**config.mk**
```make
export PLATFORM = ihp-sg13g2
export DESIGN_NAME = bridge_arb
export DESIGN_NICKNAME = d
export VERILOG_FILES = /design/src/rtl/bridge_arb_pkg.sv /design/src/rtl/bridge_lane_align.sv /design/src/rtl/bridge_arb.sv
export SDC_FILE = /design/constraint.sdc
export NUM_CORES = 1
export LEC_CHECK = 0
export ABC_AREA = 1
export BUFFER_PORTS_ARGS = -buffer_cell sg13g2_buf_2
export CAP_MARGIN = 0
export CORE_MARGIN = 18
export CORE_UTILIZATION = 50
export CTS_BUF_LIST = sg13g2_buf_16
export CTS_CLUSTER_DIAMETER = 50
export DETAILED_ROUTE_END_ITERATION = 8
export GPL_ROUTABILITY_DRIVEN = 0
export PLACE_DENSITY = 0.93
export SLEW_MARGIN = 20
export SYNTH_ARGS = -nofsm -noshare
export SYNTH_HDL_FRONTEND = slang
export SYNTH_SLANG_ARGS = --single-unit
```
**constraint.sdc**
```tcl
create_clock -name clk -period 2.4 [get_ports clk]
set_clock_uncertainty 0.1 [all_clocks]
set_input_delay 0.48 -clock clk [delete_from_list [all_inputs] [get_ports clk]]
set_output_delay 0.48 -clock clk [all_outputs]
set_load 0.005 [all_outputs]
```
**src/rtl/bridge_arb_pkg.sv**
```systemverilog
// Shared constants for the system bridge: default slave windows, access size
// and FSM state encodings, and address exception codes.
package bridge_arb_pkg;

    // Default windows: DM, TC0, TC1 and the interrupt-response word
    localparam logic [31:0] DM_BASE       = 32'h0000_0000;
    localparam logic [31:0] DM_HIGH       = 32'h0000_2FFF;
    localparam logic [31:0] DM_WR_HIGH    = 32'h0000_2FFF;
    localparam logic [31:0] TC0_BASE      = 32'h0000_7F00;
    localparam logic [31:0] TC0_HIGH      = 32'h0000_7F0B;
    localparam logic [31:0] TC0_WR_HIGH   = 32'h0000_7F07;
    localparam logic [31:0] TC1_BASE      = 32'h0000_7F10;
    localparam logic [31:0] TC1_HIGH      = 32'h0000_7F1B;
    localparam logic [31:0] TC1_WR_HIGH   = 32'h0000_7F17;
    localparam logic [31:0] RESPONSE_ADDR = 32'h0000_7F20;

    // Address exception codes as seen by the exception unit
    localparam logic [4:0] EXC_ADEL = 5'd4;
    localparam logic [4:0] EXC_ADES = 5'd5;

    typedef enum logic [1:0] {
        SZ_BYTE = 2'd0,
        SZ_HALF = 2'd1,
        SZ_WORD = 2'd2,
        SZ_BAD  = 2'd3
    } size_e;

    typedef enum logic [1:0] {
        ST_IDLE = 2'd0,
        ST_WAIT = 2'd1,
        ST_DONE = 2'd2
    } state_e;

endpackage

```
**src/rtl/bridge_lane_align.sv**
```systemverilog
// Byte-lane steering: store lane enables and data replication, load
// byte/half extraction with zero or sign extension.
module bridge_lane_align
    import bridge_arb_pkg::*;
(
    input  logic [1:0]  st_addr_lo,
    input  logic [1:0]  st_size,
    input  logic [31:0] st_data,
    output logic [3:0]  st_byteen,
    output logic [31:0] st_wdata,
    input  logic [1:0]  ld_addr_lo,
    input  logic [1:0]  ld_size,
    input  logic        ld_sign,
    input  logic [31:0] ld_word,
    output logic [31:0] ld_data
);

    function automatic logic [31:0] extend_byte(input logic [7:0] b, input logic sgn);
        logic signed [7:0] sb;
        sb = b;
        return sgn ? 32'(sb) : {24'd0, b};
    endfunction

    function automatic logic [31:0] extend_half(input logic [15:0] h, input logic sgn);
        logic signed [15:0] sh;
        sh = h;
        return sgn ? 32'(sh) : {16'd0, h};
    endfunction

    // Store side: lane enables follow the low address bits, data is replicated
    always_comb begin
        st_byteen = 4'b1111;
        st_wdata  = st_data;
        case (size_e'(st_size))
            SZ_BYTE: begin
                st_byteen = 4'b0001 << st_addr_lo;
                st_wdata  = {4{st_data[7:0]}};
            end
            SZ_HALF: begin
                st_byteen = st_addr_lo[1] ? 4'b1100 : 4'b0011;
                st_wdata  = {2{st_data[15:0]}};
            end
            default: ;
        endcase
    end

    // Load side: pick the addressed byte/half out of the word and extend it
    always_comb begin
        ld_data = ld_word;
        case (size_e'(ld_size))
            SZ_BYTE: ld_data = extend_byte(ld_word[{ld_addr_lo, 3'b000} +: 8], ld_sign);
            SZ_HALF: ld_data = extend_half(ld_addr_lo[1] ? ld_word[31:16] : ld_word[15:0], ld_sign);
            default: ;
        endcase
    end

endmodule

```
**src/rtl/bridge_arb.sv**
```systemverilog
// System bridge between the MEM-stage data port and memory-mapped slaves:
// window decode, address exceptions, ready handshake with timeout, and a
// dedicated port for interrupt-response stores.
module bridge_arb
    import bridge_arb_pkg::*;
#(
    parameter int                      NUM_SLV     = 3,
    parameter logic [NUM_SLV*32-1:0]   SLV_BASE    = {TC1_BASE, TC0_BASE, DM_BASE},
    parameter logic [NUM_SLV*32-1:0]   SLV_HIGH    = {TC1_HIGH, TC0_HIGH, DM_HIGH},
    parameter logic [NUM_SLV*32-1:0]   SLV_WR_HIGH = {TC1_WR_HIGH, TC0_WR_HIGH, DM_WR_HIGH},
    parameter logic [31:0]             INT_ADDR    = RESPONSE_ADDR,
    parameter int                      TIMEOUT     = 16
) (
    input  logic                   clk,
    input  logic                   reset,
    input  logic                   p_req,
    input  logic                   p_we,
    input  logic [1:0]             p_size,
    input  logic                   p_sign,
    input  logic [31:0]            p_addr,
    input  logic [31:0]            p_wdata,
    input  logic [31:0]            p_pc,
    output logic [31:0]            p_rdata,
    output logic                   p_done,
    output logic                   p_stall,
    output logic                   exc_adel,
    output logic                   exc_ades,
    output logic                   exc_bus,
    output logic [NUM_SLV-1:0]     s_sel,
    output logic [31:0]            s_addr,
    output logic [3:0]             s_byteen,
    output logic [31:0]            s_wdata,
    output logic [31:0]            s_pc,
    input  logic [NUM_SLV*32-1:0]  s_rdata,
    input  logic [NUM_SLV-1:0]     s_ready,
    output logic [31:0]            int_addr,
    output logic [3:0]             int_byteen
);

    localparam int CNT_W = $clog2(TIMEOUT) + 1;

    state_e               state_q, state_d;
    logic [CNT_W-1:0]     cnt_q;
    logic [NUM_SLV-1:0]   sel_p1;
    logic [31:0]          addr_p1, wdata_p1, rdata_p2;
    logic [3:0]           byteen_p1;
    logic [1:0]           size_p1;
    logic                 sign_p1;

    logic [NUM_SLV-1:0]   hit_oh;
    logic                 hit_any, is_int, misaligned, bad_size, ld_bad, st_bad;
    logic [31:0]          wr_lim, sel_word, ld_ext, lane_wd;
    logic [3:0]           lane_be;
    logic                 rdy_hit, tmo;
    logic                 stall_c, adel_c, ades_c, bus_c;
    logic [3:0]           ibe_c;

    bridge_lane_align u_lane (
        .st_addr_lo (p_addr[1:0]),
        .st_size    (p_size),
        .st_data    (p_wdata),
        .st_byteen  (lane_be),
        .st_wdata   (lane_wd),
        .ld_addr_lo (addr_p1[1:0]),
        .ld_size    (size_p1),
        .ld_sign    (sign_p1),
        .ld_word    (sel_word),
        .ld_data    (ld_ext)
    );

    // Window decode: lowest-index slave wins when windows overlap
    always_comb begin
        hit_oh  = '0;
        hit_any = 1'b0;
        wr_lim  = '0;
        for (int k = 0; k < NUM_SLV; k++) begin
            if (!hit_any && p_addr >= SLV_BASE[32*k +: 32] && p_addr <= SLV_HIGH[32*k +: 32]) begin
                hit_oh[k] = 1'b1;
                hit_any   = 1'b1;
                wr_lim    = SLV_WR_HIGH[32*k +: 32];
            end
        end
        is_int     = (p_addr[31:2] == INT_ADDR[31:2]);
        misaligned = (p_size == SZ_WORD && p_addr[1:0] != 2'b00) ||
                     (p_size == SZ_HALF && p_addr[0]);
        bad_size   = (p_size == SZ_BAD);
        ld_bad     = misaligned || bad_size || (!hit_any && !is_int);
        st_bad     = misaligned || bad_size || (!is_int && (!hit_any || p_addr > wr_lim));
    end

    // Read data of the slave currently selected
    always_comb begin
        sel_word = '0;
        for (int k = 0; k < NUM_SLV; k++) begin
            if (sel_p1[k]) sel_word = sel_word | s_rdata[32*k +: 32];
        end
    end

    assign rdy_hit = |(s_ready & sel_p1);
    assign tmo     = (cnt_q == CNT_W'(TIMEOUT - 1));

    // Next-state and combinational handshake/exception outputs
    always_comb begin
        state_d = state_q;
        stall_c = 1'b0;
        adel_c  = 1'b0;
        ades_c  = 1'b0;
        bus_c   = 1'b0;
        ibe_c   = 4'b0000;
        case (state_q)
            ST_IDLE: begin
                if (p_req) begin
                    if (p_we && st_bad) begin
                        ades_c = 1'b1;
                    end else if (!p_we && ld_bad) begin
                        adel_c = 1'b1;
                    end else begin
                        stall_c = 1'b1;
                        if (is_int) begin
                            state_d = ST_DONE;
                            if (p_we) ibe_c = lane_be;
                        end else begin
                            state_d = ST_WAIT;
                        end
                    end
                end
            end
            ST_WAIT: begin
                stall_c = 1'b1;
                if (rdy_hit) begin
                    state_d = ST_DONE;
                end else if (tmo) begin
                    bus_c   = 1'b1;
                    state_d = ST_DONE;
                end
            end
            ST_DONE: state_d = ST_IDLE;
            default: state_d = ST_IDLE;
        endcase
    end

    // State, timeout counter and registered slave-side/result values
    always_ff @(posedge clk) begin
        if (reset) begin
            state_q   <= ST_IDLE;
            cnt_q     <= '0;
            sel_p1    <= '0;
            addr_p1   <= '0;
            byteen_p1 <= '0;
            wdata_p1  <= '0;
            size_p1   <= '0;
            sign_p1   <= 1'b0;
            rdata_p2  <= '0;
        end else begin
            state_q <= state_d;
            case (state_q)
                ST_IDLE: begin
                    cnt_q    <= '0;
                    rdata_p2 <= '0;
                    if (state_d == ST_WAIT) begin
                        sel_p1    <= hit_oh;
                        addr_p1   <= p_addr;
                        byteen_p1 <= p_we ? lane_be : 4'b0000;
                        wdata_p1  <= lane_wd;
                        size_p1   <= p_size;
                        sign_p1   <= p_sign;
                    end
                end
                ST_WAIT: begin
                    cnt_q <= cnt_q + CNT_W'(1);
                    if (state_d == ST_DONE) begin
                        sel_p1   <= '0;
                        cnt_q    <= '0;
                        rdata_p2 <= rdy_hit ? ld_ext : 32'd0;
                    end
                end
                default: rdata_p2 <= '0;
            endcase
        end
    end

    // -------- outputs, forced to zero while reset is asserted --------
    assign p_done     = !reset && (state_q == ST_DONE);
    assign p_rdata    = reset ? 32'd0 : rdata_p2;
    assign p_stall    = !reset && stall_c;
    assign exc_adel   = !reset && adel_c;
    assign exc_ades   = !reset && ades_c;
    assign exc_bus    = !reset && bus_c;
    assign s_sel      = reset ? '0 : sel_p1;
    assign s_addr     = reset ? 32'd0 : addr_p1;
    assign s_byteen   = reset ? 4'd0 : byteen_p1;
    assign s_wdata    = reset ? 32'd0 : wdata_p1;
    assign s_pc       = reset ? 32'd0 : p_pc;
    assign int_addr   = reset ? 32'd0 : p_addr;
    assign int_byteen = reset ? 4'd0 : ibe_c;

endmodule
```
==> results of run 1 <==
[power by group]
group / internal [mW] / switching, mW / total, mW
Clock: 2.97 / 0.964 / 3.93
Sequential: 2.56 / 0.000000138 / 2.56
Combinational: 0.155 / 0.173 / 0.328
Total: 5.68 / 1.14 / 6.82
[synth_stat cells (2+ instances only)]
cell	number	share of area
sg13g2_a221oi_1	22	0.023
sg13g2_a21o_1	3	0.0027
sg13g2_nand2b_1	6	0.0039
sg13g2_o21ai_1	47	0.030
sg13g2_dfrbpq_1	113	0.39
sg13g2_buf_8	6	0.010
sg13g2_a22oi_1	34	0.026
sg13g2_buf_2	13	0.0084
sg13g2_nand3b_1	2	0.0018
sg13g2_nand3_1	61	0.039
sg13g2_a21oi_2	21	0.022
sg13g2_and2_1	12	0.0077
sg13g2_nor2_1	140	0.072
sg13g2_buf_4	7	0.0072
sg13g2_nand2_1	208	0.11
sg13g2_and3_1	15	0.014
sg13g2_inv_1	146	0.056
sg13g2_nor3_1	23	0.015
sg13g2_nor2b_1	102	0.066
sg13g2_or2_1	3	0.0019
sg13g2_nand2_2	9	0.0070
sg13g2_inv_2	4	0.0021
sg13g2_nor2_2	36	0.028
sg13g2_a21oi_1	35	0.023
sg13g2_buf_1	55	0.028
[worst min-delay path, stage by stage (launching register included)]
cell             delay (ps)
sg13g2_dfrbpq_1         160
sg13g2_inv_1             40
sg13g2_nor3_1            40
[cells in the final DEF, fill, tap and decap left out, drive strengths merged, types with 2 or more instances in the layout]
cell type	n
buf	535
nand2	217
nor2	176
inv	166
dfrbpq	113
tiehi	113
nor2b	103
nand3	61
a21oi	56
o21ai	47
a22oi	34
nor3	24
a221oi	22
and3	15
and2	12
nand2b	6
or2	3
a21o	3
nand3b	2
[final cells by class]
| class | instances | area, um2 | share of cell area |
|---|---|---|---|
| flip-flops and latches | 113 | 5536 | 0.2676 |
| clock buffers | 49 | 2223 | 0.1075 |
| repair buffers | 486 | 4248 | 0.2054 |
| tie cells | 113 | 820.1 | 0.03965 |
| clock inverters | 15 | 81.65 | 0.003947 |
| inverters | 151 | 834.6 | 0.04035 |
| multi-input cells | 783 | 6942 | 0.3356 |
[path summary, 6_finish.rpt]
kind	startpoint	end	slack (ps)
max	p_addr[26]	int_byteen[3]	40
min	addr_p1[25]$_SDFFE_PP0P_	addr_p1[25]$_SDFFE_PP0P_	180
max reg2reg	sel_p1[0]$_SDFFE_PP0P_	rdata_p2[1]$_SDFFE_PP0P_	690
min reg2reg	addr_p1[25]$_SDFFE_PP0P_	addr_p1[25]$_SDFFE_PP0P_	180
[metrics by stage]
step | setup TNS [ps] | hold slack, ps
CTS | 0 | 178.6
detailed placement | 0 | 170.6
global placement | 0 | 169.3
floorplan | 0 | 157.9
finish | 0 | 176.0
global route | -113.5 | 189.6
[state kept, by name (all words and copies together), names as in the netlist]
| register | cells |
|---|---|
| addr_p1 | 32 |
| rdata_p2 | 32 |
| cnt_q | 5 |
| byteen_p1 | 4 |
| wdata_p1 | 32 |
| sign_p1 | 1 |
| sel_p1 | 3 |
| state_q | 2 |
| size_p1 | 2 |
[logic make-up after synthesis]
logic type,Yosys count,share of synthesized area
buffers and inverters,232,0.1133
AND/OR/NAND/NOR,621,0.3667
flip-flops,113,0.3934
other,1,0.0005157
AO/OA/AOI/OAI,162,0.1261
[what timing repair did]
| action | in CTS | in global routing |
|---|---|---|
| resized for setup | 0 | 1 |
| setup buffers | 0 | 1 |
| setup endpoints to repair | 0 | 4 |
[layer usage]
layer,vias to the layer above,part of all wire,track usage
Metal3,450,0.39,0.1962
Metal1,4692,-,-
Metal5,-,0.00045,0
Metal4,4,0.061,0.004401
Metal2,4277,0.55,0.3783
==> impl_summary.log, run 1 <==
INFO  metric run_status = complete, but fails checks
INFO  metric failing_checks = fanout limit
INFO  metric finalNetCount = 1899
INFO  metric final_layout_size_suffix_gt1_frac = 0.3006
INFO  metric postLayoutSetupSlackWorst = 38.34 ps
INFO  metric tritoncts = done
INFO  metric drt.antenna.violating_nets = 0
INFO  metric timing.slew.headroom = 0.8594
INFO  metric timing.critical_path.required = 1820 ps
INFO  metric drcViolationCount = 0
INFO  metric detail_route.iter0.violations = 845
INFO  metric timing_hold_violations_final = 0
INFO  metric grtUsageTotal = 0.1392
INFO  metric die_h = 203.8 um
INFO  metric wl_per_cell = 25.99 um
INFO  metric pin_slew_with_the_least_headroom_to_its_limit = 352.4 ps
INFO  metric area_growth_syn_to_layout = 46.96%
INFO  metric pwr_cell_area = 329.6 nW/um2
INFO  metric vias_per_cell = 5.511
INFO  metric global_route.overflow_total = 0
INFO  metric cts_max_level = 5
INFO  metric clkSlewWorstSetupHoldPaths = 20 ps
INFO  metric taps = 0
INFO  metric timing.max_cap.violations = 0
INFO  metric grt_pass1_wl = 65.79 mm
INFO  metric hold_depth = 2
INFO  metric crit_path_end_kind = primary output
INFO  metric cp_num_cells = 14
INFO  metric post_synth_num_cell_types = 31
INFO  metric critPathBufInv = 4
INFO  metric final_period_minus_worst_setup_slack = 2362 ps
INFO  metric core-area = 27860 um2
INFO  metric number_of_detailed_routing_iterations_run_before_antenna_repair = 5
INFO  metric number_of_antenna_violations_at_the_first_check_in_global_routing = 0
INFO  metric dr_wl_metal3 = 17.32 mm
INFO  metric finish.cell_count_without_fillers = 1710
INFO  metric worst_path_max_delay_cell = sg13g2_nand3_1
INFO  metric antennaDiodeCount = 0
INFO  metric worst_slack_at_placement = 112.1 ps
INFO  metric critPathLaunchType = input pin
INFO  metric post_synth.cell_area_avg = 12.47 um2
INFO  metric final.period_utilization = 0.9840
INFO  metric first_global_vias = 9183
INFO  metric tritoncts.num_buffers = 49
INFO  metric routed-wl-metal4 = 2.697 mm
INFO  metric synthesized_netlist_cell_count = 1129
INFO  metric r2r_cells = 12
INFO  metric place.detailed.hpwl = 35.14 mm
INFO  metric placed_area = 18360 um2
INFO  metric cts.sink_count = 113
INFO  metric port_buffers = 377
INFO  metric crit_chain = buf_2 -> nor2_2 -> nand2_1 -> nor2_2 -> nand3_1 -> a21oi_2 -> inv_1 -> nand2_2 -> nand2_2 -> or2_1 -> nand3b_1 -> buf_4 -> nor2_1 -> buf_2
INFO  metric power.static_leakage = 618.7 nW
INFO  metric final_core_util = 0.7424
INFO  metric postSynthRegisterBits = 113
INFO  metric metal2Wirelength = 24.42 mm
INFO  metric synth-seq-area-share = 0.3934
INFO  metric worst_hold_path_type = flop to flop
INFO  metric fillerInstances = 1270
INFO  metric initial_core_utilization = 0.5051
INFO  metric grt_start_max_net_pins = 17
INFO  metric totalPowerFinal = 6.818 mW
INFO  metric vias = 9423
INFO  metric fin_area = 20680 um2
INFO  metric timing.fmax = 423.4 MHz
INFO  metric crit_family = simple AND/OR/NAND/NOR gates
INFO  metric synth-warning-count = 1
INFO  metric numPlacedInstances = 1645
INFO  metric fp.dieArea = 41520 um2
INFO  metric fp-row-count = 44
INFO  metric die_w = 203.8 um
INFO  metric drv_fanout = 1
INFO  metric drt-total-wl = 44.45 mm
INFO  metric ys_dominant_reg_cell = sg13g2_dfrbpq_1
INFO  metric i_o_pin_total = 378
INFO  metric critical_path_arrival = 1780 ps
INFO  metric cts_hold_buffers = 0
INFO  metric clkLatencyLatePin = 280 ps
INFO  metric path_class = input pin to primary output
INFO  metric max-vdd-ir-drop = 7.347 mV
INFO  metric finalMaxSlewViolations = 0
INFO  metric slowest_delay = 170 ps
INFO  metric timing.critical_path.fanout_max = 4
INFO  metric clock_tree.root_cell = sg13g2_buf_16
INFO  metric cts.path.max_buffers = 3
INFO  metric synth_area = 14070 um2
INFO  metric setup_violations = 0
(Power assumes the default switching activity.)
==> run 2: changes to the inputs <==
--- a/config.mk
+++ b/config.mk
@@ -10,7 +10,6 @@
 export CAP_MARGIN = 0
 export CORE_MARGIN = 18
 export CORE_UTILIZATION = 50
-export CTS_BUF_LIST = sg13g2_buf_16
 export CTS_CLUSTER_DIAMETER = 50
 export DETAILED_ROUTE_END_ITERATION = 8
 export GPL_ROUTABILITY_DRIVEN = 0
==> run 2 against run 1 <==
Against the previous run:
- the flow still finishes with violations (fanout limit)
- sequential power barely moved
- die area unchanged
- critical path depth fell by 2
- worst hold slack lost 0.91 ps
- setup slack gained 52 ps
- core utilization shrank 2.6 points
- clock-buffer cell count unchanged
- clock power is 29% lower
- global-route usage shrank 0.54 points
- non-clock buffer count stayed put
- sequential cell count is the same
- largest cell class unchanged
- largest power group unchanged
==> impl_summary.log, run 2 (synthesis results as in run 1) <==
INFO  metric critical_path_arrival = 1730 ps
INFO  metric post-cts-setup-buffer-count = 0
INFO  metric fin_area = 19960 um2
INFO  metric timing.max_cap.violations = 0
INFO  metric first_global_vias = 8981
INFO  metric max-vdd-ir-drop = 4.934 mV
INFO  metric wl_per_cell = 25.03 um
INFO  metric cts_max_level = 5
INFO  metric taps = 0
INFO  metric die_w = 203.8 um
INFO  metric totalPowerFinal = 5.655 mW
INFO  metric power.static_leakage = 638.4 nW
INFO  metric clkLatencyLatePin = 360 ps
INFO  metric port_buffers = 377
INFO  metric worst_r2r_startpoint = sel_p1[0]$_SDFFE_PP0P_
INFO  metric pwr_cell_area = 283.3 nW/um2
INFO  metric fillerInstances = 1347
INFO  metric i_o_pin_total = 378
INFO  metric final_core_util = 0.7164
INFO  metric initial_core_utilization = 0.5051
INFO  metric grtUsageTotal = 0.1338
INFO  metric path_class = input pin to primary output
INFO  metric timing.fmax = 433.0 MHz
INFO  metric critPathLaunchType = input pin
INFO  metric drt-total-wl = 42.81 mm
INFO  metric layout_top_registers = addr_p1 (32), rdata_p2 (32), wdata_p1 (32)
INFO  metric core-area = 27860 um2
INFO  metric grt_pass1_wl = 63.35 mm
INFO  metric drt.antenna.violating_nets = 0
INFO  metric drv_fanout = 1
INFO  metric clock_tree.root_cell = sg13g2_buf_8
INFO  metric number_of_detailed_routing_iterations_run_before_antenna_repair = 5
INFO  metric clkSlewWorstSetupHoldPaths = 20 ps
INFO  metric final_period_minus_worst_setup_slack = 2310 ps
INFO  metric tritoncts = done
INFO  metric vias = 9317
INFO  metric die_h = 203.8 um
INFO  metric fp.dieArea = 41520 um2
INFO  metric placed_area = 18360 um2
INFO  metric failing_checks = fanout limit
INFO  metric r2r_cells = 12
INFO  metric endpoint = int_byteen[3]
INFO  metric cts_hold_buffers = 0
INFO  metric place.detailed.hpwl = 35.14 mm
INFO  metric totalNegativeSetupSlack = 0 ps
INFO  metric tritoncts.num_buffers = 49
INFO  metric fp-row-count = 44
INFO  metric area_growth_syn_to_layout = 41.82%
INFO  metric final_layout_size_suffix_gt1_frac = 0.3000
INFO  metric worst_r2r_endpoint = rdata_p2[1]$_SDFFE_PP0P_
INFO  metric number_of_antenna_violations_at_the_first_check_in_global_routing = 0
INFO  metric final_common_cell = sg13g2_buf_2
INFO  metric global_route.overflow_total = 0
INFO  metric critical_path.startpoint = p_addr[4]
INFO  metric drcViolationCount = 0
INFO  metric run_status = complete, but fails checks
INFO  metric cts_repair_resize_count = 0
INFO  metric worstHoldStart = addr_p1[25]$_SDFFE_PP0P_
INFO  metric finalMaxSlewViolations = 0
INFO  metric vias_per_cell = 5.449
INFO  metric crit_path_end_kind = primary output
INFO  metric worst_hold_path_type = flop to flop
INFO  metric pin_slew_with_the_least_headroom_to_its_limit = 349.3 ps
INFO  metric cts.sink_count = 113
INFO  metric worst_path_max_delay_cell = sg13g2_nand4_1
INFO  metric cts.path.max_buffers = 3
INFO  metric timing.slew.headroom = 0.8607
INFO  metric final.period_utilization = 0.9623
INFO  metric timing.critical_path.required = 1820 ps
INFO  metric antennaDiodeCount = 0
INFO  metric slowest_delay = 200 ps
INFO  metric timing.reg2reg.setup_slack = 670 ps
INFO  metric timing.critical_path.fanout_max = 4
INFO  metric timing_hold_violations_final = 0
INFO  metric finalNetCount = 1899
INFO  metric detail_route.iter0.violations = 731
INFO  metric grt_start_max_net_pins = 17
INFO  metric setup_violations = 0
INFO  metric layout.cells.most_common_list = sg13g2_buf_2, sg13g2_nand2_1, sg13g2_inv_1, sg13g2_nor2_1
INFO  metric setup_repair_after_global_routing_missed_its_margin = no
INFO  metric crit_chain = buf_2 -> inv_1 -> nand4_1 -> nor3_2 -> nor2b_2 -> nand2_2 -> nand2_2 -> or2_1 -> nand3b_1 -> buf_4 -> nor2_1 -> buf_2
-- run 2: cell types whose count changed in the layout (fill, tap and decap cells not counted) --
cell            before  now
sg13g2_buf_16       49   16
sg13g2_buf_8         0   33
sg13g2_a21oi_1      34   35
sg13g2_a21oi_2      22   21
-- run 2: metrics by stage --
step | hold WS [ps] | setup slack, ps | instances
finish | 175.1 | 90.39 | 1710
global route | 176.4 | 2.606 | 1710
CTS | 179.4 | 74.56 | 1709
detailed placement | 170.6 | 112.1 | 1645
global placement | 169.3 | 180.4 | 1645
floorplan | 157.9 | 453.6 | 1241
-- run 2: how the worst min path moves through the flow --
stage / endpoint / slack [ps] / cells past startpoint
CTS: addr_p1[25]$_SDFFE_PP0P_ / 180 / 2
finish: addr_p1[25]$_SDFFE_PP0P_ / 180 / 2
global placement: addr_p1[26]$_SDFFE_PP0P_ / 170 / 2
detailed placement: addr_p1[21]$_SDFFE_PP0P_ / 170 / 2
floorplan: addr_p1[22]$_SDFFE_PP0P_ / 160 / 2
global route: addr_p1[14]$_SDFFE_PP0P_ / 180 / 3
-- run 2: layer usage --
| metal | routed length [um] | GRT usage |
|---|---|---|
| Metal3 | 16980 | 0.1929 |
| Metal4 | 2419 | 0.001181 |
| Metal2 | 23360 | 0.3609 |
| Metal5 | 46 | 0 |
-- run 2: layout make-up --
cell class / instances / area [um2] / share of cell area
clock inverter: 15 / 81.65 / 0.004091
inverter: 151 / 834.6 / 0.04181
timing repair buffer: 486 / 4248 / 0.2128
tie: 113 / 820.1 / 0.04109
sequential: 113 / 5536 / 0.2773
multi-input combinational: 783 / 6936 / 0.3475
clock buffer: 49 / 1504 / 0.07536
-- run 2: worst max-delay path: cells and delay by family --
| kind | cells | cell delay, ps |
|---|---|---|
| AND/OR/NAND/NOR | 8 | 890 |
| buffers and inverters | 4 | 360 |
-- run 2: report_power, final --
part	switching, mW	internal, mW
Clock	0.788	1.99
Combinational	0.169	0.155
Sequential	0.000000133	2.55
==> run 3: changes to the inputs <==
--- a/config.mk
+++ b/config.mk
@@ -9,12 +9,13 @@
 export BUFFER_PORTS_ARGS = -buffer_cell sg13g2_buf_2
 export CAP_MARGIN = 0
 export CORE_MARGIN = 18
-export CORE_UTILIZATION = 50
+export CORE_UTILIZATION = 51
 export CTS_CLUSTER_DIAMETER = 50
 export DETAILED_ROUTE_END_ITERATION = 8
 export GPL_ROUTABILITY_DRIVEN = 0
-export PLACE_DENSITY = 0.93
+export PLACE_DENSITY = 0.94
 export SLEW_MARGIN = 20
 export SYNTH_ARGS = -nofsm -noshare
 export SYNTH_HDL_FRONTEND = slang
+export SYNTH_HIERARCHICAL = 1
 export SYNTH_SLANG_ARGS = --single-unit
==> run 3 against run 2 <==
Against the previous run:
- the run still ends with fanout limit unresolved
- first-iteration DRC count shrank 13%
- final cell count grew 6.1%
- sequential cell count is the same
- register-to-register slack lost 130 ps
- core utilization grew 1.1 points
- global-route usage grew 0.18 points
- area after synthesis grew 5.1%
- largest power group unchanged
==> impl_summary.log, run 3 <==
INFO  metric run_status = complete, but fails checks
INFO  metric failing_checks = fanout limit
INFO  metric place.detailed.hpwl = 35.59 mm
INFO  metric port_buffers = 377
INFO  metric detail_route.iter0.violations = 638
INFO  metric wl_per_cell = 24.56 um
INFO  metric tritoncts = done
INFO  metric number_of_antenna_violations_at_the_first_check_in_global_routing = 0
INFO  metric power.static_leakage = 646.3 nW
INFO  metric timing.slew.headroom = 0.8452
INFO  metric drt-total-wl = 44.57 mm
INFO  metric worst_hold_path_type = flop to flop
INFO  metric finalNetCount = 2004
INFO  metric post_synth_num_cell_types = 32
INFO  metric path_class = input pin to primary output
INFO  metric grtUsageTotal = 0.1356
INFO  metric critical_path_arrival = 1740 ps
INFO  metric fp-row-count = 44
INFO  metric core-area = 28260 um2
INFO  metric post_synth.cell_area_avg = 12.02 um2
INFO  metric clkSlewWorstSetupHoldPaths = 20 ps
INFO  metric timing_hold_violations_final = 0
INFO  metric final_common_cell = sg13g2_buf_2
INFO  metric vias = 9916
INFO  metric fp.dieArea = 42560 um2
INFO  metric clock_tree.root_cell = sg13g2_buf_8
INFO  metric fin_area = 20570 um2
INFO  metric timing.critical_path.required = 1820 ps
INFO  metric grt_pass1_wl = 65.68 mm
INFO  metric synth-warning-count = 4
INFO  metric final_period_minus_worst_setup_slack = 2323 ps
INFO  metric netlist_top_cells_count = sg13g2_nand2_1, sg13g2_nor2_1, sg13g2_nand3_1
INFO  metric post-synth-top-count-cell = sg13g2_nand2_1
INFO  metric yosysTopAreaCell = sg13g2_dfrbpq_1
INFO  metric synthesized_netlist_cell_count = 1230
INFO  metric layout_top_registers = addr_p1 (32), rdata_p2 (32), wdata_p1 (32)
INFO  metric global_route.overflow_total = 0
INFO  metric max-vdd-ir-drop = 4.821 mV
INFO  metric initial_core_utilization = 0.5233
INFO  metric critPathLaunchType = input pin
INFO  metric finalMaxSlewViolations = 0
INFO  metric cts.path.max_buffers = 3
INFO  metric totalNegativeSetupSlack = 0 ps
INFO  metric setup_violations = 0
INFO  metric synth_top_area_frac = 0.3743
INFO  metric die_w = 206.3 um
INFO  metric timing.max_cap.violations = 0
INFO  metric pin_slew_with_the_least_headroom_to_its_limit = 388.2 ps
INFO  metric layout.cells.most_common_list = sg13g2_buf_2, sg13g2_nand2_1, sg13g2_nor2_1, sg13g2_inv_1, sg13g2_nand3_1
INFO  metric number_of_detailed_routing_iterations_run_before_antenna_repair = 5
INFO  metric final.period_utilization = 0.9678
INFO  metric final_layout_size_suffix_gt1_frac = 0.2639
INFO  metric antennaDiodeCount = 0
INFO  metric pwr_cell_area = 288.2 nW/um2
INFO  metric first_global_vias = 9439
INFO  metric area_growth_syn_to_layout = 39.09%
INFO  metric crit_path_end_kind = primary output
INFO  metric drcViolationCount = 0
INFO  metric cts.sink_count = 113
INFO  metric synth-seq-area-share = 0.3743
INFO  metric tritoncts.num_buffers = 49
INFO  metric timing.critical_path.fanout_max = 3
INFO  metric ys_top_cells_by_area = sg13g2_dfrbpq_1, sg13g2_nand2_1, sg13g2_nor2_1
INFO  metric timing.fmax = 430.5 MHz
INFO  metric cts_max_level = 5
INFO  metric taps = 0
INFO  metric grt_start_max_net_pins = 17
INFO  metric vias_per_cell = 5.463
INFO  metric i_o_pin_total = 378
INFO  metric synth_area = 14790 um2
INFO  metric drt.antenna.violating_nets = 0
INFO  metric die_h = 206.3 um
INFO  metric postSynthRegisterBits = 113
INFO  metric drv_fanout = 1
INFO  metric clkLatencyLatePin = 370 ps
INFO  metric ys_dominant_reg_cell = sg13g2_dfrbpq_1
INFO  metric placed_area = 18950 um2
run 3: cell count changes after synthesis, sizes merged, moves of 13 or more:
cell,previous run,this run
inv,151,130
nor3,24,54
o21ai,47,32
a22oi,34,21
a221oi,22,0
nand2,217,315
nand2b,6,20
nand3,61,124
and3,15,1
a21oi,56,16
nor2b,103,116
run 3: routing by layer:
layer / share of wire / GRT usage / up-vias / wire length [um]
Metal1: - / - / 4964 / -
Metal2: 0.51 / 0.3565 / 4423 / 22800
Metal3: 0.41 / 0.1979 / 529 / 18350
Metal4: 0.077 / 0.006278 / 0 / 3427
Metal5: 0 / 0 / - / 0
run 3: path summary, 6_finish.rpt:
path	start	endpoint	slack, ps	cells past startpoint
worst max-delay path	p_addr[22]	p_stall	80	16
worst min-delay path	cnt_q[4]$_SDFFE_PP0P_	cnt_q[4]$_SDFFE_PP0P_	170	2
worst min register to register	cnt_q[4]$_SDFFE_PP0P_	cnt_q[4]$_SDFFE_PP0P_	170	2
worst max register to register	sel_p1[1]$_SDFFE_PP0P_	rdata_p2[25]$_SDFFE_PP0P_	540	12
run 3: cell type report:
type / instances / area, um2
fillers: 1277 / 7691
multi-input cells: 894 / 7521
flip-flops and latches: 113 / 5536
repair buffers: 501 / 4376
clock buffers: 49 / 1504
tie cells: 113 / 820.1
inverters: 130 / 731.2
clock inverters: 15 / 81.65
run 3: where the power goes:
part | internal (mW) | total [mW] | switching, mW
Sequential | 2.61 | 2.63 | 0.0182
Combinational | 0.232 | 0.510 | 0.278
Clock | 1.99 | 2.78 | 0.794
run 3: kinds of logic (layout without fill, tap and decap cells):
family | after synthesis | in the layout | share of synthesized area
AO/OA/AOI/OAI | 70 | 70 | 0.04645
buffers and inverters | 222 | 695 | 0.1173
flip-flops | 113 | 113 | 0.3743
multiplexers | 9 | 9 | 0.01104
other | 1 | 113 | 0.0004908
AND/OR/NAND/NOR | 815 | 815 | 0.4504
run 3: critical path, stage by stage:
cell and delay [ps]:
sg13g2_buf_2 60, sg13g2_inv_1 50, sg13g2_nand2_1 80, sg13g2_nor2_2 120
sg13g2_buf_1 100, sg13g2_nand4_1 140, sg13g2_buf_1 110, sg13g2_nor2b_2 90
sg13g2_inv_1 30, sg13g2_nand2_1 50, sg13g2_nand2_1 50, sg13g2_nand2_1 70
sg13g2_nand2_2 60, sg13g2_nand2_2 80, sg13g2_a21oi_2 80, sg13g2_buf_2 100
run 3: repair_timing:
item	in CTS	in global routing
setup buffers	0	4
gates resized for setup	0	2
setup endpoints to repair	0	1
hold buffers	0	0
run 3: through the flow:
step / setup slack [ps] / utilization / total power [mW] / std cells / hold WS (ps)
3_3_place_gp: 104.8 / 0.6704 / 3.122 / 1747 / 162.7
4_1_cts: 118.7 / 0.7265 / 5.930 / 1811 / 174.1
5_1_grt: -15.72 / 0.7279 / 6.093 / 1815 / 178.0
3_5_place_dp: -12.19 / 0.6704 / 3.137 / 1747 / 166.6
6_report: 77.32 / 0.7279 / 5.928 / 1815 / 172.2
2_1_floorplan: 501.7 / - / 2.895 / 1342 / 149.0
